## src/rtl/us_timeout_ctrl_pkg.sv

```systemverilog
// Shared timer definitions for the microsecond timeout controller:
// FSM state encoding, default counter width and the clk-per-us ratio
// of the 50 MHz system clock.
package us_timeout_ctrl_pkg;

  typedef enum logic [1:0] {
    ST_IDLE    = 2'd0,
    ST_RUN     = 2'd1,
    ST_EXPIRED = 2'd2
  } state_t;

  localparam int unsigned DEF_CNT_W  = 16;
  localparam int unsigned CLK_PER_US = 50;

endpackage

```

## src/rtl/us_timeout_ctrl_edge_det.sv

```systemverilog
// tick_edge_det: synchronises the 1 us toggle from the timebase, converts
// each transition into a 1-clk strobe and watches for a stalled timebase.
// Ports:
//   clk_i, rst_i    system clock, asynchronous active-high reset
//   tick_toggle_i   1 us toggle (every edge = 1 us)
//   us_pulse_o      1-clk strobe per detected toggle edge
//   tick_fault_o    set after GAP_MAX clks with no edge, cleared by next edge
module tick_edge_det #(
  parameter int unsigned SYNC_STAGES = 2,
  parameter int unsigned GAP_MAX     = 60,
  parameter int unsigned GAP_W       = 7
) (
  input  logic clk_i,
  input  logic rst_i,
  input  logic tick_toggle_i,
  output logic us_pulse_o,
  output logic tick_fault_o
);

  localparam int unsigned ARM_LAST = SYNC_STAGES + 1;
  localparam int unsigned ARM_W    = $clog2(ARM_LAST + 1);
  localparam logic [GAP_W-1:0] GAP_LIMIT = GAP_W'(GAP_MAX);

  logic [SYNC_STAGES-1:0] sync_q;
  logic                   prev_q;
  logic [ARM_W-1:0]       arm_q;
  logic [GAP_W-1:0]       gap_q;
  logic                   armed;
  logic                   edge_seen;

  // The chain resets to 0, so whatever level the input holds at reset
  // would look like an edge once it reaches the end of the chain; the
  // detector stays disarmed until that artefact has flushed through.
  assign armed     = (arm_q == ARM_W'(ARM_LAST));
  assign edge_seen = armed & (sync_q[SYNC_STAGES-1] ^ prev_q);

  always_ff @(posedge clk_i or posedge rst_i) begin
    if (rst_i) begin
      sync_q       <= '0;
      prev_q       <= 1'b0;
      arm_q        <= '0;
      gap_q        <= '0;
      us_pulse_o   <= 1'b0;
      tick_fault_o <= 1'b0;
    end else begin
      sync_q     <= {sync_q[SYNC_STAGES-2:0], tick_toggle_i};
      prev_q     <= sync_q[SYNC_STAGES-1];
      us_pulse_o <= edge_seen;
      if (!armed) begin
        arm_q <= arm_q + ARM_W'(1);
      end
      // Gap counter clears on the same edge that raises us_pulse_o, so the
      // fault drops together with the strobe of the reviving edge.
      if (edge_seen) begin
        gap_q        <= '0;
        tick_fault_o <= 1'b0;
      end else if (gap_q != GAP_LIMIT) begin
        gap_q <= gap_q + GAP_W'(1);
        if (gap_q + GAP_W'(1) == GAP_LIMIT) begin
          tick_fault_o <= 1'b1;
        end
      end
    end
  end

endmodule

```

## src/rtl/us_timeout_ctrl.sv

```systemverilog
// us_timeout_ctrl: consumer of the 1 us timebase toggle. Produces a 1-clk
// us strobe and runs one programmable microsecond timeout with
// start/kick/stop control; also flags a stalled timebase.
// Ports:
//   clk_i, rst_i     50 MHz clock, asynchronous active-high reset
//   tick_toggle_i    1 us toggle from the timebase
//   start_i          load timeout_us_i, clear elapsed, run
//   timeout_us_i     timeout length in us, sampled on start_i
//   kick_i           clear elapsed in RUN, limit kept
//   stop_i           abort to IDLE, elapsed held
//   us_pulse_o       1-clk strobe per toggle edge
//   busy_o           state == RUN
//   expired_o        state == EXPIRED
//   expire_pulse_o   1-clk strobe on entry to EXPIRED
//   elapsed_us_o     us counted since last start/kick
//   tick_fault_o     timebase stalled
module us_timeout_ctrl
  import us_timeout_ctrl_pkg::*;
#(
  parameter int unsigned CNT_W       = DEF_CNT_W,
  parameter int unsigned SYNC_STAGES = 2,
  parameter int unsigned GAP_MAX     = 60,
  parameter int unsigned GAP_W       = 7
) (
  input  logic             clk_i,
  input  logic             rst_i,
  input  logic             tick_toggle_i,
  input  logic             start_i,
  input  logic [CNT_W-1:0] timeout_us_i,
  input  logic             kick_i,
  input  logic             stop_i,
  output logic             us_pulse_o,
  output logic             busy_o,
  output logic             expired_o,
  output logic             expire_pulse_o,
  output logic [CNT_W-1:0] elapsed_us_o,
  output logic             tick_fault_o
);

  localparam logic [CNT_W-1:0] ONE = CNT_W'(1);

  state_t           state_q, state_d;
  logic [CNT_W-1:0] elapsed_q, elapsed_d;
  logic [CNT_W-1:0] limit_q, limit_d;
  logic [CNT_W-1:0] elapsed_inc;
  logic             expire_q, expire_d;

  tick_edge_det #(
    .SYNC_STAGES(SYNC_STAGES),
    .GAP_MAX    (GAP_MAX),
    .GAP_W      (GAP_W)
  ) u_edge (
    .clk_i        (clk_i),
    .rst_i        (rst_i),
    .tick_toggle_i(tick_toggle_i),
    .us_pulse_o   (us_pulse_o),
    .tick_fault_o (tick_fault_o)
  );

  always_ff @(posedge clk_i or posedge rst_i) begin
    if (rst_i) begin
      state_q   <= ST_IDLE;
      elapsed_q <= '0;
      limit_q   <= '0;
      expire_q  <= 1'b0;
    end else begin
      state_q   <= state_d;
      elapsed_q <= elapsed_d;
      limit_q   <= limit_d;
      expire_q  <= expire_d;
    end
  end

  // Priority start > stop > kick > tick; a tick arriving with any control
  // pulse falls through the else-chain and is therefore never counted.
  always_comb begin
    state_d     = state_q;
    elapsed_d   = elapsed_q;
    limit_d     = limit_q;
    expire_d    = 1'b0;
    elapsed_inc = elapsed_q + ONE;
    if (start_i) begin
      elapsed_d = '0;
      limit_d   = timeout_us_i;
      if (timeout_us_i == '0) begin
        state_d  = ST_EXPIRED;
        expire_d = 1'b1;
      end else begin
        state_d = ST_RUN;
      end
    end else if (stop_i) begin
      state_d = ST_IDLE;
    end else if (kick_i) begin
      if (state_q == ST_RUN) begin
        elapsed_d = '0;
      end
    end else if (us_pulse_o && state_q == ST_RUN) begin
      // In RUN elapsed < limit, so the increment cannot wrap.
      elapsed_d = elapsed_inc;
      if (elapsed_inc == limit_q) begin
        state_d  = ST_EXPIRED;
        expire_d = 1'b1;
      end
    end
  end

  assign busy_o         = (state_q == ST_RUN);
  assign expired_o      = (state_q == ST_EXPIRED);
  assign expire_pulse_o = expire_q;
  assign elapsed_us_o   = elapsed_q;

endmodule
```

## config.mk

```make
export PLATFORM = ihp-sg13g2
export DESIGN_NAME = us_timeout_ctrl
export DESIGN_NICKNAME = d
export VERILOG_FILES = /design/src/rtl/us_timeout_ctrl_pkg.sv /design/src/rtl/us_timeout_ctrl_edge_det.sv /design/src/rtl/us_timeout_ctrl.sv
export SDC_FILE = /design/constraint.sdc
export NUM_CORES = 1
export LEC_CHECK = 0
export ABC_AREA = 1
export CAP_MARGIN = 40
export CORE_MARGIN = 30
export CORE_UTILIZATION = 35
export CTS_CLUSTER_SIZE = 6
export DETAILED_ROUTE_END_ITERATION = 7
export DONT_BUFFER_PORTS = 1
export SYNTH_ARGS = -nofsm -noshare
export SYNTH_HDL_FRONTEND = slang
export SYNTH_HIERARCHICAL = 1
export SYNTH_SLANG_ARGS = --single-unit
```

## constraint.sdc

```tcl
create_clock -name clk_i -period 4.25 [get_ports clk_i]
set_clock_uncertainty 0.15 [all_clocks]
set_input_delay 0.425 -clock clk_i [delete_from_list [all_inputs] [get_ports clk_i]]
set_output_delay 0.425 -clock clk_i [all_outputs]
set_load 0.01 [all_outputs]
```

## ihp-sg13g2_excerpts/config.mk

```make
# Excerpt of ihp-sg13g2/config.mk
# A value set with ?= is a default, which the design's own settings replace.
export DONT_USE_CELLS += \
sg13g2_lgcp_1 \
sg13g2_sighold \
sg13g2_slgcp_1 \
sg13g2_dfrbp_2
export CORE_MARGIN ?= 17.5
export PLACE_DENSITY ?= 0.65
export MIN_ROUTING_LAYER    ?= Metal2
export MAX_ROUTING_LAYER    ?= Metal5
```

## ihp-sg13g2_excerpts/tech.lef

```lef
# Excerpt of ihp-sg13g2/lef/sg13g2_tech.lef
LAYER Metal1
  TYPE ROUTING ;
  DIRECTION HORIZONTAL ;
  PITCH 0.42 ;
  WIDTH 0.16 ;
END Metal1
LAYER Metal2
  TYPE ROUTING ;
  DIRECTION VERTICAL ;
  PITCH 0.48 ;
  WIDTH 0.20 ;
END Metal2
LAYER Metal3
  TYPE ROUTING ;
  DIRECTION HORIZONTAL ;
  PITCH 0.42 ;
  WIDTH 0.20 ;
END Metal3
LAYER Metal4
  TYPE ROUTING ;
  DIRECTION VERTICAL ;
  PITCH 0.48 ;
  WIDTH 0.20 ;
END Metal4
LAYER Metal5
  TYPE ROUTING ;
  DIRECTION HORIZONTAL ;
  PITCH 0.42 ;
  WIDTH 0.20 ;
END Metal5
# Excerpt of ihp-sg13g2/lef/sg13g2_stdcell.lef
SITE CoreSite
  CLASS CORE ;
  SIZE 0.48 BY 3.78 ;
END CoreSite
```

## ihp-sg13g2_excerpts/setRC.tcl

```tcl
# Excerpt of ihp-sg13g2/setRC.tcl
# Resistance in kohm and capacitance in pF, per um of wire. Final timing uses extracted values instead.
set_layer_rc -layer Metal2 -resistance 2.53519E-03 -capacitance 1.69121E-04
set_layer_rc -layer Metal3 -resistance 1.54329E-03 -capacitance 1.82832E-04
set_layer_rc -layer Metal4 -resistance 6.31424E-04 -capacitance 1.66454E-04
set_layer_rc -layer Metal5 -resistance 6.84051E-04 -capacitance 8.57431E-05
set_wire_rc -signal -resistance 2.07259E-03 -capacitance 1.73072E-04
set_wire_rc -clock -resistance 2.48603E-03 -capacitance 1.44812E-04
```

## ihp-sg13g2_excerpts/cells.lib

```liberty
/* Parts of the Liberty data used for synthesis and timing (excerpt, values as in the source).
   Cells: for some kinds of gate, the type with the most total area after synthesis of the first
   run. Some cells of the worst setup path after layout of the first run are included. Delay tables
   are given for some arcs of that path, cut to the rows and columns near its slews and loads. The
   other tables are samples, cut to their first index points. Everything else is left out. */
/* ihp-sg13g2/lib/sg13g2_stdcell_typ_1p20V_25C.lib */
library (sg13g2_stdcell_typ_1p20V_25C) {
  delay_model : table_lookup;
  capacitive_load_unit (1,pf);
  leakage_power_unit : "1pW";
  time_unit : "1ns";
  voltage_unit : "1V";
  input_threshold_pct_fall : 50;
  input_threshold_pct_rise : 50;
  nom_temperature : 25;
  nom_voltage : 1.2;
  output_threshold_pct_fall : 50;
  output_threshold_pct_rise : 50;
  slew_lower_threshold_pct_fall : 20;
  slew_lower_threshold_pct_rise : 20;
  slew_upper_threshold_pct_fall : 80;
  slew_upper_threshold_pct_rise : 80;
  operating_conditions (sg13g2_stdcell_typ_1p20V_25C) {
    process : 1;
    temperature : 25;
    voltage : 1.2;
  }
  power_lut_template (POWER_7x7ds1) {
    variable_1 : input_transition_time;
    variable_2 : total_output_net_capacitance;
  }
  lu_table_template (TIMING_DELAY_7x7ds1) {
    variable_1 : input_net_transition;
    variable_2 : total_output_net_capacitance;
  }
  power_lut_template (passive_POWER_7x1ds1) {
    variable_1 : input_transition_time;
  }
  cell (sg13g2_dfrbpq_1) {
    area : 48.9888;
    cell_leakage_power : 510.516;
    pin (Q) {
      direction : "output";
      function : "IQ";
      timing () {
        related_pin : "CLK";
        timing_sense : non_unate;
        timing_type : rising_edge;
        cell_rise (TIMING_DELAY_7x7ds1) {
          index_1 ("0.0186, 0.0966");
          index_2 ("0.0234, 0.039, 0.0648");
          values ( \
            "0.221556, 0.264872, 0.336742", \
            "0.259702, 0.303134, 0.374646" \
          );
        }
      }
    }
    pin (CLK) {
      direction : "input";
      capacitance : 0.00276968;
      internal_power () {
        rise_power (passive_POWER_7x1ds1) {
          index_1 ("0.0186, 0.0966");
          values ( \
            "0.0110468, 0.0106605" \
          );
        }
      }
    }
    pin (D) {
      direction : "input";
      capacitance : 0.00141962;
    }
    pin (RESET_B) {
      direction : "input";
      capacitance : 0.00508666;
    }
    ff (IQ,IQN) {
      clear : "RESET_B'";
      clocked_on : "CLK";
      next_state : "D";
    }
  }
  cell (sg13g2_nand2_1) {
    area : 7.2576;
    cell_leakage_power : 81.2456;
    pin (Y) {
      direction : "output";
      function : "!(A*B)";
      timing () {
        related_pin : "A";
        timing_sense : negative_unate;
        timing_type : combinational;
        cell_fall (TIMING_DELAY_7x7ds1) {
          index_1 ("0.0186, 0.0966");
          index_2 ("0.001, 0.0234");
          values ( \
            "0.0301493, 0.124142", \
            "0.0529312, 0.165599" \
          );
        }
      }
      timing () {
        related_pin : "B";
        timing_sense : negative_unate;
        timing_type : combinational;
        cell_rise (TIMING_DELAY_7x7ds1) {
          index_1 ("0.0186, 0.0966, 0.174");
          index_2 ("0.001, 0.0234, 0.039");
          values ( \
            "0.0264791, 0.090237, 0.133536", \
            "0.0522366, 0.133473, 0.178013", \
            "0.0659379, 0.1681, 0.217453" \
          );
        }
      }
      internal_power () {
        related_pin : "B";
        rise_power (POWER_7x7ds1) {
          index_1 ("0.0186, 0.0966");
          index_2 ("0.001, 0.0234");
          values ( \
            "0.00191815, 0.00206323", \
            "0.00176814, 0.00192937" \
          );
        }
      }
    }
    pin (A) {
      direction : "input";
      capacitance : 0.00288593;
    }
    pin (B) {
      direction : "input";
      capacitance : 0.00297812;
    }
  }
  cell (sg13g2_nand3_1) {
    area : 9.072;
    pin (Y) {
      direction : "output";
      function : "!(A*B*C)";
      timing () {
        related_pin : "A";
        timing_sense : negative_unate;
        timing_type : combinational;
        cell_fall (TIMING_DELAY_7x7ds1) {
          index_1 ("0.0966, 0.174, 0.3294, 0.6408");
          index_2 ("0.001, 0.0234, 0.039");
          values ( \
            "0.0694206, 0.217081, 0.310674", \
            "0.0856332, 0.252329, 0.347774", \
            "0.108146, 0.311207, 0.416124", \
            "0.140848, 0.401689, 0.527262" \
          );
        }
      }
      timing () {
        related_pin : "B";
        timing_sense : negative_unate;
        timing_type : combinational;
        cell_fall (TIMING_DELAY_7x7ds1) {
          index_1 ("0.0186, 0.0966, 0.174");
          index_2 ("0.001, 0.0234");
          values ( \
            "0.0533148, 0.188643", \
            "0.0793009, 0.223065", \
            "0.0964369, 0.254611" \
          );
        }
      }
    }
    pin (A) {
      direction : "input";
      capacitance : 0.00287977;
    }
    pin (B) {
      direction : "input";
      capacitance : 0.00300949;
    }
    pin (C) {
      direction : "input";
      capacitance : 0.00297917;
    }
  }
  cell (sg13g2_nand4_1) {
    area : 10.8864;
    pin (Y) {
      direction : "output";
      function : "!(A*B*C*D)";
      timing () {
        related_pin : "A";
        timing_sense : negative_unate;
        timing_type : combinational;
        cell_fall (TIMING_DELAY_7x7ds1) {
          index_1 ("0.0966, 0.174");
          index_2 ("0.001, 0.0234, 0.039");
          values ( \
            "0.0832838, 0.269501, 0.392465", \
            "0.101703, 0.302745, 0.426483" \
          );
        }
      }
    }
    pin (A) {
      direction : "input";
      capacitance : 0.00287103;
    }
    pin (B) {
      direction : "input";
      capacitance : 0.00301034;
    }
    pin (C) {
      direction : "input";
      capacitance : 0.00302907;
    }
    pin (D) {
      direction : "input";
      capacitance : 0.00299934;
    }
  }
  cell (sg13g2_nor3_2) {
    area : 16.3296;
    pin (Y) {
      direction : "output";
      function : "!(A+B+C)";
      timing () {
        related_pin : "C";
        timing_sense : negative_unate;
        timing_type : combinational;
        cell_rise (TIMING_DELAY_7x7ds1) {
          index_1 ("0.0186, 0.0966, 0.174, 0.3294");
          index_2 ("0.001, 0.0468");
          values ( \
            "0.0462979, 0.253526", \
            "0.0695274, 0.282839", \
            "0.0837911, 0.313448", \
            "0.103388, 0.372808" \
          );
        }
      }
    }
    pin (A) {
      direction : "input";
      capacitance : 0.00575969;
    }
    pin (B) {
      direction : "input";
      capacitance : 0.0057518;
    }
    pin (C) {
      direction : "input";
      capacitance : 0.00557185;
    }
  }
  cell (sg13g2_o21ai_1) {
    area : 9.072;
    cell_leakage_power : 126.64;
    pin (Y) {
      direction : "output";
      function : "!((A1+A2)*B1)";
    }
    pin (A1) {
      direction : "input";
      capacitance : 0.00337155;
    }
    pin (A2) {
      direction : "input";
      capacitance : 0.0033406;
    }
    pin (B1) {
      direction : "input";
      capacitance : 0.00320963;
    }
  }
}
```

# After elaboration in Yosys (flattened, before gate mapping)
# Index checks and enable logic that the tools add are counted.
# totals
reg_bits	49
in_bits	22
output_inout_bits	21
word_cells	56
# classes
addsub	3
eq_ne	9
mux	22
bitwise_logic	2
n_reduce_logical	10
# op_table
op	n
16-bit 2-to-1 mux	5
16-bit by 1-bit adder with 16-bit output, second input constant	1
16-bit == test	1
16-bit logical NOT	1
7-bit 2-to-1 mux	2
2-bit 2-to-1 mux	6
1-bit 2-to-1 mux	9
3-bit nonzero test	3
7-bit by 1-bit adder with 7-bit output, second input constant	1
7-bit by 6-bit == test with 1-bit output, second input constant	1
7-bit by 6-bit inequality test with 1-bit output, second input constant	1
3-bit by 2-bit inequality test with 1-bit output, second input constant	2
3-bit AND reduction	2
2-bit == test, second input constant	2
2-bit nonzero test	2
2-bit by 1-bit adder with 2-bit output, second input constant	1
2-bit by 1-bit == test with 1-bit output, second input constant	1
2-bit inequality test, second input constant	1
2-bit AND reduction	1
1-bit AND	1
1-bit logical AND	1
1-bit XOR	1

# Logic depth before layout (Yosys ltp)
# Gate-level depths: netlist of the first run.
# depth
ltp_word	7
mapped_depth	20
ltp_nobuf	20

# Hierarchy
# The synthesis of the first run kept the hierarchy.
# modules_own_cells
module	instances	cells_each	area_each_um2	seq_area_each_um2
us_timeout_ctrl	1	251	3505.4	1714.6
tick_edge_det	1	58	1045.1	685.8

# Worst setup path after synthesis of the first run
# No wires, ideal clock.
# synth_path
path_type	reg2reg
start	reg elapsed_q[0] (netlist: elapsed_us_o[0])
end	reg state_q[1]
setup_ns	0.119
arrival_time_ns	1.590
t_required_ns	3.981
setup_slack_ns	2.391
path_stages_with_launch	13
n_path_buf	0
period_less_slack_ns	1.859
path_cell_list	dfrbpq_1 -> nand3_1 -> nor3_2 -> nand4_1 -> nor3_2 -> nand3_1 -> nor3_2 -> xnor2_1 -> xnor2_1 -> nand3_1 -> nand2_2 -> nand2b_2 -> nand2_1
# synth_between
elab_chain_cells	4
# synth_lines
element	line_no	text
start, declared	us_timeout_ctrl.sv:43	logic [CNT_W-1:0] elapsed_q, elapsed_d;
start signal, assigned	us_timeout_ctrl.sv:68	elapsed_q <= elapsed_d;
16-bit by 1-bit adder with 16-bit output	us_timeout_ctrl.sv:81	elapsed_inc = elapsed_q + ONE;
16-bit == test	us_timeout_ctrl.sv:100	if (elapsed_inc == limit_q) begin
3-bit nonzero test (no source line)	n/a	
3-bit AND reduction (no source line)	n/a	
end signal, assigned	us_timeout_ctrl.sv:67	state_q <= state_d;
end, declared	us_timeout_ctrl.sv:42	state_t state_q, state_d;
# No other way between the ends.
# A chain may end at the register's enable or synchronous reset.

# Worst setup path after layout of the first run
# Same ends and word-level chain as after synthesis.

# Cells and area after synthesis of the first run, for the excerpt's cell types
# synth_cell_usage
lib_cell	n	area_um2
dfrbpq_1	49	2400.5
nand2_1	95	689.5
o21ai_1	31	281.2
nand3_1	18	163.3
nand4_1	6	65.3
nor3_2	3	49.0
other types (17)	107	901.8
total	309	4550.5

# Cell delays on the worst setup path of the routed design of the first run
# Extracted parasitics: loads include the wires, and delays are computed at the effective capacitance, not at the whole load.
# layout_path_start
path_type	reg2reg
launch_clock_arrival_ns	0.2361
# layout_arcs
lib_cell	arc	edge_in_out	wire_delay_in_ns	input_transition_ns	fanout	output_load_pF	arc_delay_ns	t_out_ns
dfrbpq_1	CLK -> Q	rise -> rise	0.0000	0.0476	7	0.0446	0.2942	0.5304
nand3_1	A -> Y	rise -> fall	0.0003	0.1852	4	0.0202	0.2323	0.7630
nor3_2	C -> Y	fall -> rise	0.0003	0.2073	3	0.0126	0.1483	0.9115
nand4_1	A -> Y	rise -> fall	0.0002	0.1342	3	0.0141	0.2056	1.1173
nor3_2	C -> Y	fall -> rise	0.0001	0.1931	3	0.0141	0.1530	1.2703
nand3_1	A -> Y	rise -> fall	0.0003	0.1401	3	0.0149	0.1768	1.4473
nor3_2	C -> Y	fall -> rise	0.0002	0.1560	3	0.0151	0.1500	1.5975
nand3_1	A -> Y	rise -> fall	0.0002	0.1410	2	0.0099	0.1420	1.7397
nand2_1	B -> Y	fall -> rise	0.0001	0.1180	2	0.0094	0.0888	1.8286
nand2_1	A -> Y	rise -> fall	0.0001	0.0665	1	0.0062	0.0688	1.8975
nand2_1	A -> Y	fall -> rise	0.0001	0.0536	1	0.0039	0.0417	1.9393
nand3_1	B -> Y	rise -> fall	0.0000	0.0368	3	0.0153	0.1469	2.0862
nand2_2	A -> Y	fall -> rise	0.0002	0.1467	1	0.0070	0.0588	2.1452
nand2b_2	B -> Y	rise -> fall	0.0000	0.0467	2	0.0077	0.0511	2.1963
nand2_1	B -> Y	fall -> rise	0.0001	0.0395	1	0.0021	0.0369	2.2333
# layout_capture
arrival_time_ns	2.2333
t_required_ns	4.2217
setup_slack_ns	1.9884

==> summary.txt, run 1 <==
Run
  – MaxCap Viol Count: 0

Route
  – Routed wire length: 8.50 mm
  – Drt first pass iters: 4
  – Vias: 1964
  – Avg WL per Cell: 25.9 um
  – Via density per instance: 5.99
  – Post-DRT Antenna Nets: 0
  – Starting DRT DRC Count: 112
  – Drt drc: 0

Clock tree
  – Clock sink count: 49
  – Clock Latency Late Sink: 0.24 ns
  – H-tree Lvls: 3
  – Postcts setup bufs: 0
  – Buffer levels on the longest clock path: 2
  – Cts hold-fix bufs: 0
  – Root buffer cell: buf_4
  – Post-CTS resize count: 0
  – CTS Buf Count: 9
  – Clk slew on worst S/H paths: 0.05 ns
  – TritonCTS clock tree: done

Layout
  – Final core utilization: 36.8%
  – P&R area growth vs syn: 4.19%
  – Layout cell share with drive strength beyond 1: 6.40%
  – Flip-flop and latch area: 2400 um2
  – # diodes: 0
  – Final #Nets: 345
  – Multi-input gate area: 1890 um2
  – Fillers: 830

STA
  – Period minus WS final: 2.26 ns
  – Hold WS: 0.0480 ns
  – Final period util: 53.2%
  – Slew Limit Fails: 0
  – Worst-Margin Slew: 0.246 ns
  – Final TNS setup: 0 ns
  – Final Hold Fails: 0
  – Max Clk Rate: 442 MHz
  – RSZ-0062 raised after global routing: no
  – Final setup violation count: 0
  – Max-fanout violation count: 0
  – Fin worst setup slack: 1.99 ns
  – Slew headroom: 90.2%

Die
  – Initial Util: 35.3%
  – Die ar.: 30300 um2
  – Die width: 174 um
  – Row Count: 30
  – Die height: 174 um
  – Core area: 12900 um2
  – TAP cells: 0
  – Number of top-level pins: 43

Setup path
  – Worst Path Max Fanout: 7
  – R2R Path End: state_q[1]$_DFFE_PP0P_
  – Worst R2R Setup Slack: 1.99 ns
  – CP Capture Point: state_q[1]$_DFFE_PP0P_
  – CP arrival: 2.23 ns
  – Crit Path Class: reg2reg
  – Reg-to-Reg Start: elapsed_us_o[0]$_DFFE_PP0P_
  – Crit. End Element: register
  – Worst endpoint required time: 4.22 ns
  – Crit path launch type: register
  – Setup crit start: elapsed_us_o[0]$_DFFE_PP0P_
  – R2R depth: 14

Placement
  – HPWL Detailed: 6.75 mm
  – Number of port buffers: 0
  – Gpl congestion: 0.505
  – DP Worst Slack: 2.02 ns

Yosys
  – XOR/XNOR share of the synthesized area: 3.83%
  – Post-Syn Instances: 309
  – Compound-Gate Fraction of Synth Area: 6.78%
  – Main combinational cell family by area after synthesis: simple AND/OR/NAND/NOR gates
  – Post-synthesis mux area share: 0.797%
  – Register area share after synthesis: 52.8%
  – Post-synthesis average cell area: 14.7 um2
  – Simple-Gate Fraction of Synth Area: 30.1%
  – Syn nets: 331
  – Dominant synthesized flop cell: dfrbpq_1
  – Yosys warns: 4
  – Syn Std Cell Area: 4550 um2
  – #FFs+latches synth: 49
  – Unique cell type count in the Yosys netlist: 23

Power
  – Max VDD drop: 4.06 mV
  – LEAKAGE: 0.524 uW
  – Cell Pwr Density: 195 nW/um2

GRT
  – Vias in the first global route: 1979
  – GRT Util Overall: 3.89%
  – Grt total ovfl: 0
  – Largest net degree at the start of global routing: 35
  – First-pass GRT wire length: 13.1 mm
  – Initial antenna violation count: 0

Min path
  – Hold Path Class: reg2reg

Status
  – Status: finished clean
-- state kept, by name (all words and copies together), names as in the netlist, 2 cells and up --
| name | flops |
|---|---|
| u_edge/gap_q | 7 |
| limit_q | 16 |
| u_edge/sync_q | 2 |
| elapsed_us_o | 16 |
| u_edge/arm_q | 2 |
| state_q | 2 |
-- cell usage after synthesis, types with 2 or more instances --
cell | count | area share [%]
nor3_2 | 3 | 1.1
nor2_2 | 2 | 0.48
nand4_1 | 6 | 1.4
dfrbpq_1 | 49 | 53
nand2b_1 | 5 | 1.0
nand2_1 | 95 | 15
nor4_1 | 5 | 1.2
nor2b_1 | 4 | 0.80
nand3_1 | 18 | 3.6
o21ai_1 | 31 | 6.2
nor2b_2 | 2 | 0.56
nor2_1 | 16 | 2.6
buf_1 | 6 | 0.96
mux2_1 | 2 | 0.80
xnor2_1 | 11 | 3.5
nand2_2 | 3 | 0.72
inv_1 | 39 | 4.7
a21oi_1 | 3 | 0.60
nor3_1 | 5 | 1.0
-- layout make-up --
type | count | share of cell area (%)
Sequential cell | 49 | 50.6
Multi-Input combinational cell | 214 | 39.8
Inverter | 40 | 4.63
Clock buffer | 9 | 2.76
Timing Repair Buffer | 9 | 1.38
Clock inverter | 7 | 0.804
-- cells by family after synthesis --
group,count (synthesis)
simple gates,166
compound gates,34
xor+xnor,12
flops,49
buf+inv,46
mux,2
-- layer usage --
layer   routed length [um]  part of all wire, %  global-route usage (%)
Metal2                4390                   52                    9.47
Metal3                3880                   46                    6.39
Metal4                 231                  2.7                  0.0290
Metal5                   0                    0                       0
-- power breakdown --
group          switching [uW]  total, uW  internal, uW
Clock                     107        191          83.0
Sequential               18.1        666           648
Combinational            40.0       65.6          25.6
Total                     165        922           757
-- worst min path at each step --
stage | end | startpoint | slack, ns | cells after the start
finish | u_edge/sync_q[1]$_DFF_PP0_ | u_edge/sync_q[0]$_DFF_PP0_ | 0.05 | 0
global placement | u_edge/sync_q[1]$_DFF_PP0_ | u_edge/sync_q[0]$_DFF_PP0_ | 0.03 | 0
CTS | u_edge/sync_q[0]$_DFF_PP0_ | tick_toggle_i | 0.05 | 0
global route | u_edge/sync_q[0]$_DFF_PP0_ | tick_toggle_i | 0.03 | 0
floorplan | u_edge/sync_q[1]$_DFF_PP0_ | u_edge/sync_q[0]$_DFF_PP0_ | 0.03 | 0
detailed placement | u_edge/sync_q[1]$_DFF_PP0_ | u_edge/sync_q[0]$_DFF_PP0_ | 0.04 | 0
-- critical path, stage by stage, from the launching register on --
cell and delay, ns:
dfrbpq_1 0.29, nand3_1 0.23, nor3_2 0.15, nand4_1 0.21, nor3_2 0.15, nand3_1 0.18, nor3_2 0.15, nand3_1 0.14
nand2_1 0.09, nand2_1 0.07, nand2_1 0.04, nand3_1 0.15, nand2_2 0.06, nand2b_2 0.05, nand2_1 0.04
-- per-stage QoR --
| step | total power, uW | instances | area (um2) |
|---|---|---|---|
| 3_5_place_dp | 741 | 312 | 4570 |
| 4_1_cts | 930 | 328 | 4740 |
| 3_3_place_gp | 739 | 312 | 4570 |
| 2_1_floorplan | 723 | 309 | 4550 |
| 5_1_grt | 958 | 328 | 4740 |
| 6_report | 922 | 328 | 4740 |
-- layout by cell type, fill, tap and decap left out, types with 6 or more instances in the layout --
cell	synthesis	final
nor2_1	16	16
nand3_1	18	18
buf_1	6	9
o21ai_1	31	31
buf_4	0	9
xnor2_1	11	11
inv_1	39	46
nand2_1	95	95
nand4_1	6	6
dfrbpq_1	49	49
No activity file was read; power rests on OpenSTA's default activity.
==> run 2, diff against run 1 <==
--- a/config.mk
+++ b/config.mk
@@ -5,7 +5,7 @@
 export SDC_FILE = /design/constraint.sdc
 export NUM_CORES = 1
 export LEC_CHECK = 0
-export ABC_AREA = 1
+export ABC_AREA = 0
 export CAP_MARGIN = 40
 export CORE_MARGIN = 30
 export CORE_UTILIZATION = 35
==> constraint.sdc (replaced) <==
create_clock -name clk_i -period 1.8 [get_ports clk_i]
set_clock_uncertainty 0.15 [all_clocks]
set_input_delay 0.18 -clock clk_i [delete_from_list [all_inputs] [get_ports clk_i]]
set_output_delay 0.18 -clock clk_i [all_outputs]
set_load 0.01 [all_outputs]
==> summary.txt, run 2 <==
Status
  – Status: finished clean

Power
  – LEAKAGE: 0.506 uW
  – Total power: 2160 uW
  – Max VDD drop: 4.78 mV
  – Cell Pwr Density: 390 nW/um2

Layout
  – Commonest non-fill, non-tap cell in the layout: dfrbpq_1
  – Flip-flop and latch area: 2400 um2
  – Fillers: 813
  – Design area: 5550 um2
  – Post-Layout Cell Count: 347
  – Commonest cells after routing, fill and taps aside: dfrbpq_1, buf_1, o21ai_1, nor2_1, dlygate4sd3_1
  – Layout cell share with drive strength beyond 1: 4.61%
  – # diodes: 0
  – P&R area growth vs syn: 15.3%
  – Multi-input gate area: 2260 um2
  – Final #Nets: 364

STA
  – Final period util: 93.1%
  – Slew headroom: 85.6%
  – Slew Limit Fails: 0
  – Worst-Margin Slew: 0.361 ns
  – Final Hold Fails: 0
  – Period minus WS final: 1.68 ns
  – Final TNS setup: 0 ns
  – Max Clk Rate: 596 MHz
  – Max-fanout violation count: 0
  – Hold WS: 0.0351 ns
  – RSZ-0062 raised after global routing: no
  – Final setup violation count: 0

Setup path
  – Critical path's largest stage delay: 0.41 ns
  – Cell at the slowest stage of the critical path: dlygate4sd3_1
  – Crit Path Class: in2reg
  – Worst endpoint required time: 1.77 ns
  – Worst Path Max Fanout: 8
  – Worst Path Buf+Inv: 2
  – CP cell instances: dlygate4sd3_1, buf_1, nor2_1, nor2b_1, nand2_1, nor3_1, nand2b_1
  – CP arrival: 1.65 ns
  – Crit. End Element: register
  – Crit path launch type: input port
  – Crit path max-delay family: simple AND/OR/NAND/NOR gates

Yosys
  – Post-Syn Instances: 280
  – #FFs+latches synth: 49
  – Post-synthesis average cell area: 17.2 um2
  – Dominant synthesized flop cell: dfrbpq_1
  – Register area share after synthesis: 49.9%
  – Unique cell type count in the Yosys netlist: 31
  – Cell taking the most area after synthesis: dfrbpq_1
  – Syn Std Cell Area: 4810 um2
  – Count leader, synth: dfrbpq_1
  – Syn nets: 302
  – Post-synth top area share: 49.9%
  – Top post-synthesis cells by area: dfrbpq_1, mux2_1, o21ai_1
  – List of most frequent post-synthesis cells: dfrbpq_1, o21ai_1, nor2_1
  – Yosys warns: 4

Die
  – Die ar.: 31400 um2
  – Die height: 177 um
  – Number of top-level pins: 43
  – Row Count: 30
  – Core area: 13200 um2
  – Die width: 177 um
  – TAP cells: 0
  – Initial Util: 36.4%

Route
  – Metal3 wire len: 4.49 mm
  – Top Metal Used: Metal4
  – Routed wire length: 10.0 mm
  – WL Metal2: 5.32 mm
  – Drt first pass iters: 4
  – Via density per instance: 6.37
  – Drt drc: 0
  – Starting DRT DRC Count: 137
  – Vias: 2212
  – DR WL Metal4: 204 um
  – Avg WL per Cell: 28.9 um
  – Post-DRT Antenna Nets: 0

Clock tree
  – H-tree Lvls: 3
  – Clk slew on worst S/H paths: 0.05 ns
  – Buffer levels on the longest clock path: 2
  – Root buffer cell: buf_4
  – TritonCTS clock tree: done
  – Clock sink count: 49
  – CTS Buf Count: 9
  – Clock Latency Late Sink: 0.24 ns

GRT
  – Initial antenna violation count: 0
  – Grt total ovfl: 0
  – First-pass GRT wire length: 15.0 mm
  – Vias in the first global route: 2218
  – Largest net degree at the start of global routing: 17
  – GRT Util Overall: 4.33%

Placement
  – Number of port buffers: 0
  – HPWL Detailed: 7.56 mm
  – Cell Area, Placed: 4980 um2
  – Dpl cells: 304
  – Gpl congestion: 0.477

Min path
  – Hold Path Class: in2reg

Run
  – MaxCap Viol Count: 0
run 2: changes by cell type after synthesis, moves of 6 or more:
cell / change
nand3_1: -8
nor2_1: +9
xor2_1: +11
a21oi_1: +12
inv_1: -28
nor2b_1: +6
mux2_1: +17
nand2_1: -76
run 2: logic make-up after synthesis:
kind of cell | count (synthesis) | synth area share (%)
buffers and inverters | 21 | 3.17
DFF | 49 | 49.9
xor gates and xnor gates | 23 | 6.94
AOI/OAI and AO/OA | 55 | 11.1
muxes | 19 | 7.16
and+or+nand+nor | 113 | 21.7
run 2: cell type report:
type | instances | area share [%]
Multi-Input combinational cell | 210 | 40.7
Sequential cell | 49 | 43.2
Clock inverter | 7 | 0.686
Clock buffer | 9 | 2.35
Inverter | 11 | 1.08
Timing Repair Buffer | 61 | 11.9
run 2: final timing paths:
path | start | slack, ns | depth (start not counted) | to
max | start_i | 0.12 | 7 | elapsed_us_o[12]$_DFFE_PP0P_
min | timeout_us_i[5] | 0.04 | 4 | state_q[0]$_DFFE_PP0P_
max reg2reg | elapsed_us_o[3]$_DFFE_PP0P_ | 0.13 | 8 | expire_pulse_o$_DFF_PP0_
min reg2reg | u_edge/sync_q[0]$_DFF_PP0_ | 0.05 | 0 | u_edge/sync_q[1]$_DFF_PP0_
max in group asynchronous | rst_i | 0.95 | 3 | elapsed_us_o[14]$_DFFE_PP0P_
min in group asynchronous | rst_i | 0.05 | 1 | limit_q[12]$_DFFE_PP0P_
run 2: metrics by stage:
stage | util (%) | setup slack (ns)
floorplan | - | 0.154
global placement | 37.6 | 0.158
detailed placement | 37.6 | 0.152
CTS | 41.8 | 0.0587
global route | 42.0 | 0.000116
finish | 42.0 | 0.123
run 2: report_power, final:
part           internal [uW]  switching, uW
Combinational           98.1           75.5
Sequential              1510           33.7
Clock                    196            252
run 2: worst reg2reg max path, stage delays in order (launching register included):
cell,delay (ns)
dfrbpq_1,0.26
nand4_1,0.13
buf_1,0.15
or4_1,0.29
nor4_1,0.17
o21ai_1,0.11
nand2_1,0.05
and3_1,0.14
a21o_1,0.10
run 2: routing by layer:
metal / vias to the layer above / global-route usage [%]
Metal5: - / 0
Metal2: 1018 / 10.3
Metal4: 0 / 0
Metal1: 1152 / -
Metal3: 42 / 7.37
run 2: what timing repair did:
| action | in CTS | in global routing |
|---|---|---|
| hold buffers | 23 | 0 |
| gates resized for setup | 0 | 0 |
| endpoints found under the setup margin | 0 | 2 |
| setup buffers | 0 | 2 |
| hold endpoints to repair | 20 | 0 |
==> run 3, diff against run 2 <==
--- a/config.mk
+++ b/config.mk
@@ -12,6 +12,7 @@
 export CTS_CLUSTER_SIZE = 6
 export DETAILED_ROUTE_END_ITERATION = 7
 export DONT_BUFFER_PORTS = 1
+export SETUP_SLACK_MARGIN = 0.15
 export SYNTH_ARGS = -nofsm -noshare
 export SYNTH_HDL_FRONTEND = slang
 export SYNTH_HIERARCHICAL = 1
==> summary.txt, run 3 (synthesis gave the netlist of run 2 again) <==
Status
  – Status: finished clean

Clock tree
  – Clock Latency Late Sink: 0.24 ns
  – H-tree Lvls: 3
  – Root buffer cell: buf_4
  – Clk slew on worst S/H paths: 0.06 ns
  – Clock sink count: 49
  – Buffer levels on the longest clock path: 2
  – TritonCTS clock tree: done
  – CTS Buf Count: 9

Route
  – Post-DRT Antenna Nets: 0
  – Drt first pass iters: 4
  – Avg WL per Cell: 28.3 um
  – Vias: 2336
  – Via density per instance: 6.31
  – Routed wire length: 10.5 mm
  – Drt drc: 0
  – Starting DRT DRC Count: 141

Min path
  – Hold Path Class: in2async

Layout
  – Commonest cells after routing, fill and taps aside: dfrbpq_1, dlygate4sd3_1, buf_1, o21ai_1, nor2_1
  – # diodes: 0
  – P&R area growth vs syn: 23.2%
  – Final core utilization: 44.8%
  – Final #Nets: 387
  – Commonest non-fill, non-tap cell in the layout: dfrbpq_1
  – Layout cell share with drive strength beyond 1: 8.65%

STA
  – Final Hold Fails: 0
  – Slew headroom: 85.3%
  – Final setup violation count: 0
  – Max-fanout violation count: 0
  – Worst-Margin Slew: 0.369 ns
  – Max Clk Rate: 634 MHz
  – Period minus WS final: 1.58 ns
  – RSZ-0062 raised after global routing: no
  – Final period util: 87.6%
  – Slew Limit Fails: 0
  – Final TNS setup: 0 ns

Die
  – Initial Util: 36.4%
  – Die height: 177 um
  – Core area: 13200 um2
  – Die width: 177 um
  – Number of top-level pins: 43
  – Row Count: 30
  – Die ar.: 31400 um2
  – TAP cells: 0

Setup path
  – Crit. End Element: register
  – R2R depth: 8
  – CP Capture Point: state_q[1]$_DFFE_PP0P_
  – Crit Path Class: in2reg
  – R2R Path End: expire_pulse_o$_DFF_PP0_
  – CP arrival: 1.54 ns
  – Crit path launch type: input port
  – Critical path's largest stage delay: 0.40 ns
  – Worst Path Max Fanout: 21
  – Cell mode on critical path: dlygate4sd3_1
  – Reg-to-Reg Start: elapsed_us_o[9]$_DFFE_PP0P_
  – Worst endpoint required time: 1.77 ns
  – Worst R2R Setup Slack: 0.23 ns
  – CP cell instances: dlygate4sd3_1, nor2_2, dlygate4sd3_1, nor2_1, dlygate4sd3_1, a21oi_1
  – Setup crit start: start_i
  – Cell at the slowest stage of the critical path: dlygate4sd3_1

Power
  – Sequential share of power: 69.9%
  – Switching share of power: 16.8%
  – LEAKAGE: 0.490 uW
  – Max VDD drop: 2.89 mV
  – Int Power: 1840 uW
  – Switching Power: 371 uW
  – Cell Pwr Density: 373 nW/um2
  – Power share of the clock group: 20.6%
  – Comb power frac: 9.5%

Placement
  – Number of port buffers: 0
  – HPWL Detailed: 7.56 mm
  – Gpl congestion: 0.477

GRT
  – First-pass GRT wire length: 15.6 mm
  – GRT Util Overall: 4.49%
  – Vias in the first global route: 2307
  – Grt total ovfl: 0
  – Largest net degree at the start of global routing: 22
  – Initial antenna violation count: 0

Run
  – MaxCap Viol Count: 0
## run 3: critical path, delay by kind of cell
kind / cells / cell delay (ns)
buf+inv: 3 / 1.16
simple gates: 2 / 0.15
compound gates: 1 / 0.06
## run 3: power groups by stage
stage / registers [uW] / logic (uW) / clock network [uW]
finish: 1540 / 211 / 454
global route: 1550 / 226 / 504
global placement: 1560 / 130 / 0
detailed placement: 1560 / 132 / 0
floorplan: 1550 / 114 / 0
CTS: 1540 / 204 / 459
## run 3: layout make-up
type | instances | area (um2)
Clock buffer | 9 | 131
Clock inverter | 7 | 38.1
Fill cell | 791 | 7300
Inverter | 11 | 59.9
Multi-Input combinational cell | 210 | 2280
Sequential cell | 49 | 2410
Timing Repair Buffer | 84 | 1020
## run 3: stage by stage
| stage | hold WS (ns) | instances | total power (uW) | worst slack (ns) | instance area [um2] |
|---|---|---|---|---|---|
| final | 0.0384 | 370 | 2210 | 0.223 | 5930 |
| after floorplan | 0.0336 | 280 | 1670 | 0.154 | 4810 |
| after CTS | 0.00475 | 362 | 2210 | 0.158 | 5820 |
| after global routing | 0.0236 | 370 | 2280 | 0.153 | 5930 |
| after global placement | 0.0350 | 304 | 1690 | 0.158 | 4980 |
| after detailed placement | 0.0363 | 304 | 1700 | 0.152 | 4980 |
## run 3: worst min path at each step
stage | start | to | slack, ns
final | rst_i | limit_q[12]$_DFFE_PP0P_ | 0.04
after global routing | rst_i | limit_q[12]$_DFFE_PP0P_ | 0.02
after global placement | u_edge/sync_q[0]$_DFF_PP0_ | u_edge/sync_q[1]$_DFF_PP0_ | 0.03
after CTS | start_i | state_q[0]$_DFFE_PP0P_ | 0.005
after detailed placement | u_edge/sync_q[0]$_DFF_PP0_ | u_edge/sync_q[1]$_DFF_PP0_ | 0.04
after floorplan | u_edge/sync_q[0]$_DFF_PP0_ | u_edge/sync_q[1]$_DFF_PP0_ | 0.03
## run 3: what timing repair did
| action | CTS | global route |
|---|---|---|
| setup endpoints to repair | 1 | 3 |
| setup buffers | 3 | 7 |
| pin swaps | 1 | 5 |
| endpoints found under the hold margin | 20 | 2 |
| hold buffers | 39 | 1 |
| resized for setup | 2 | 11 |
## run 3: metal layers
| metal | routed length [um] | global-route usage [%] | vias to the layer above |
|---|---|---|---|
| Metal3 | 4680 | 7.55 | 44 |
| Metal5 | 25 | 0 | - |
| Metal4 | 251 | 0.113 | 2 |
| Metal1 | - | - | 1196 |
| Metal2 | 5530 | 10.6 | 1094 |
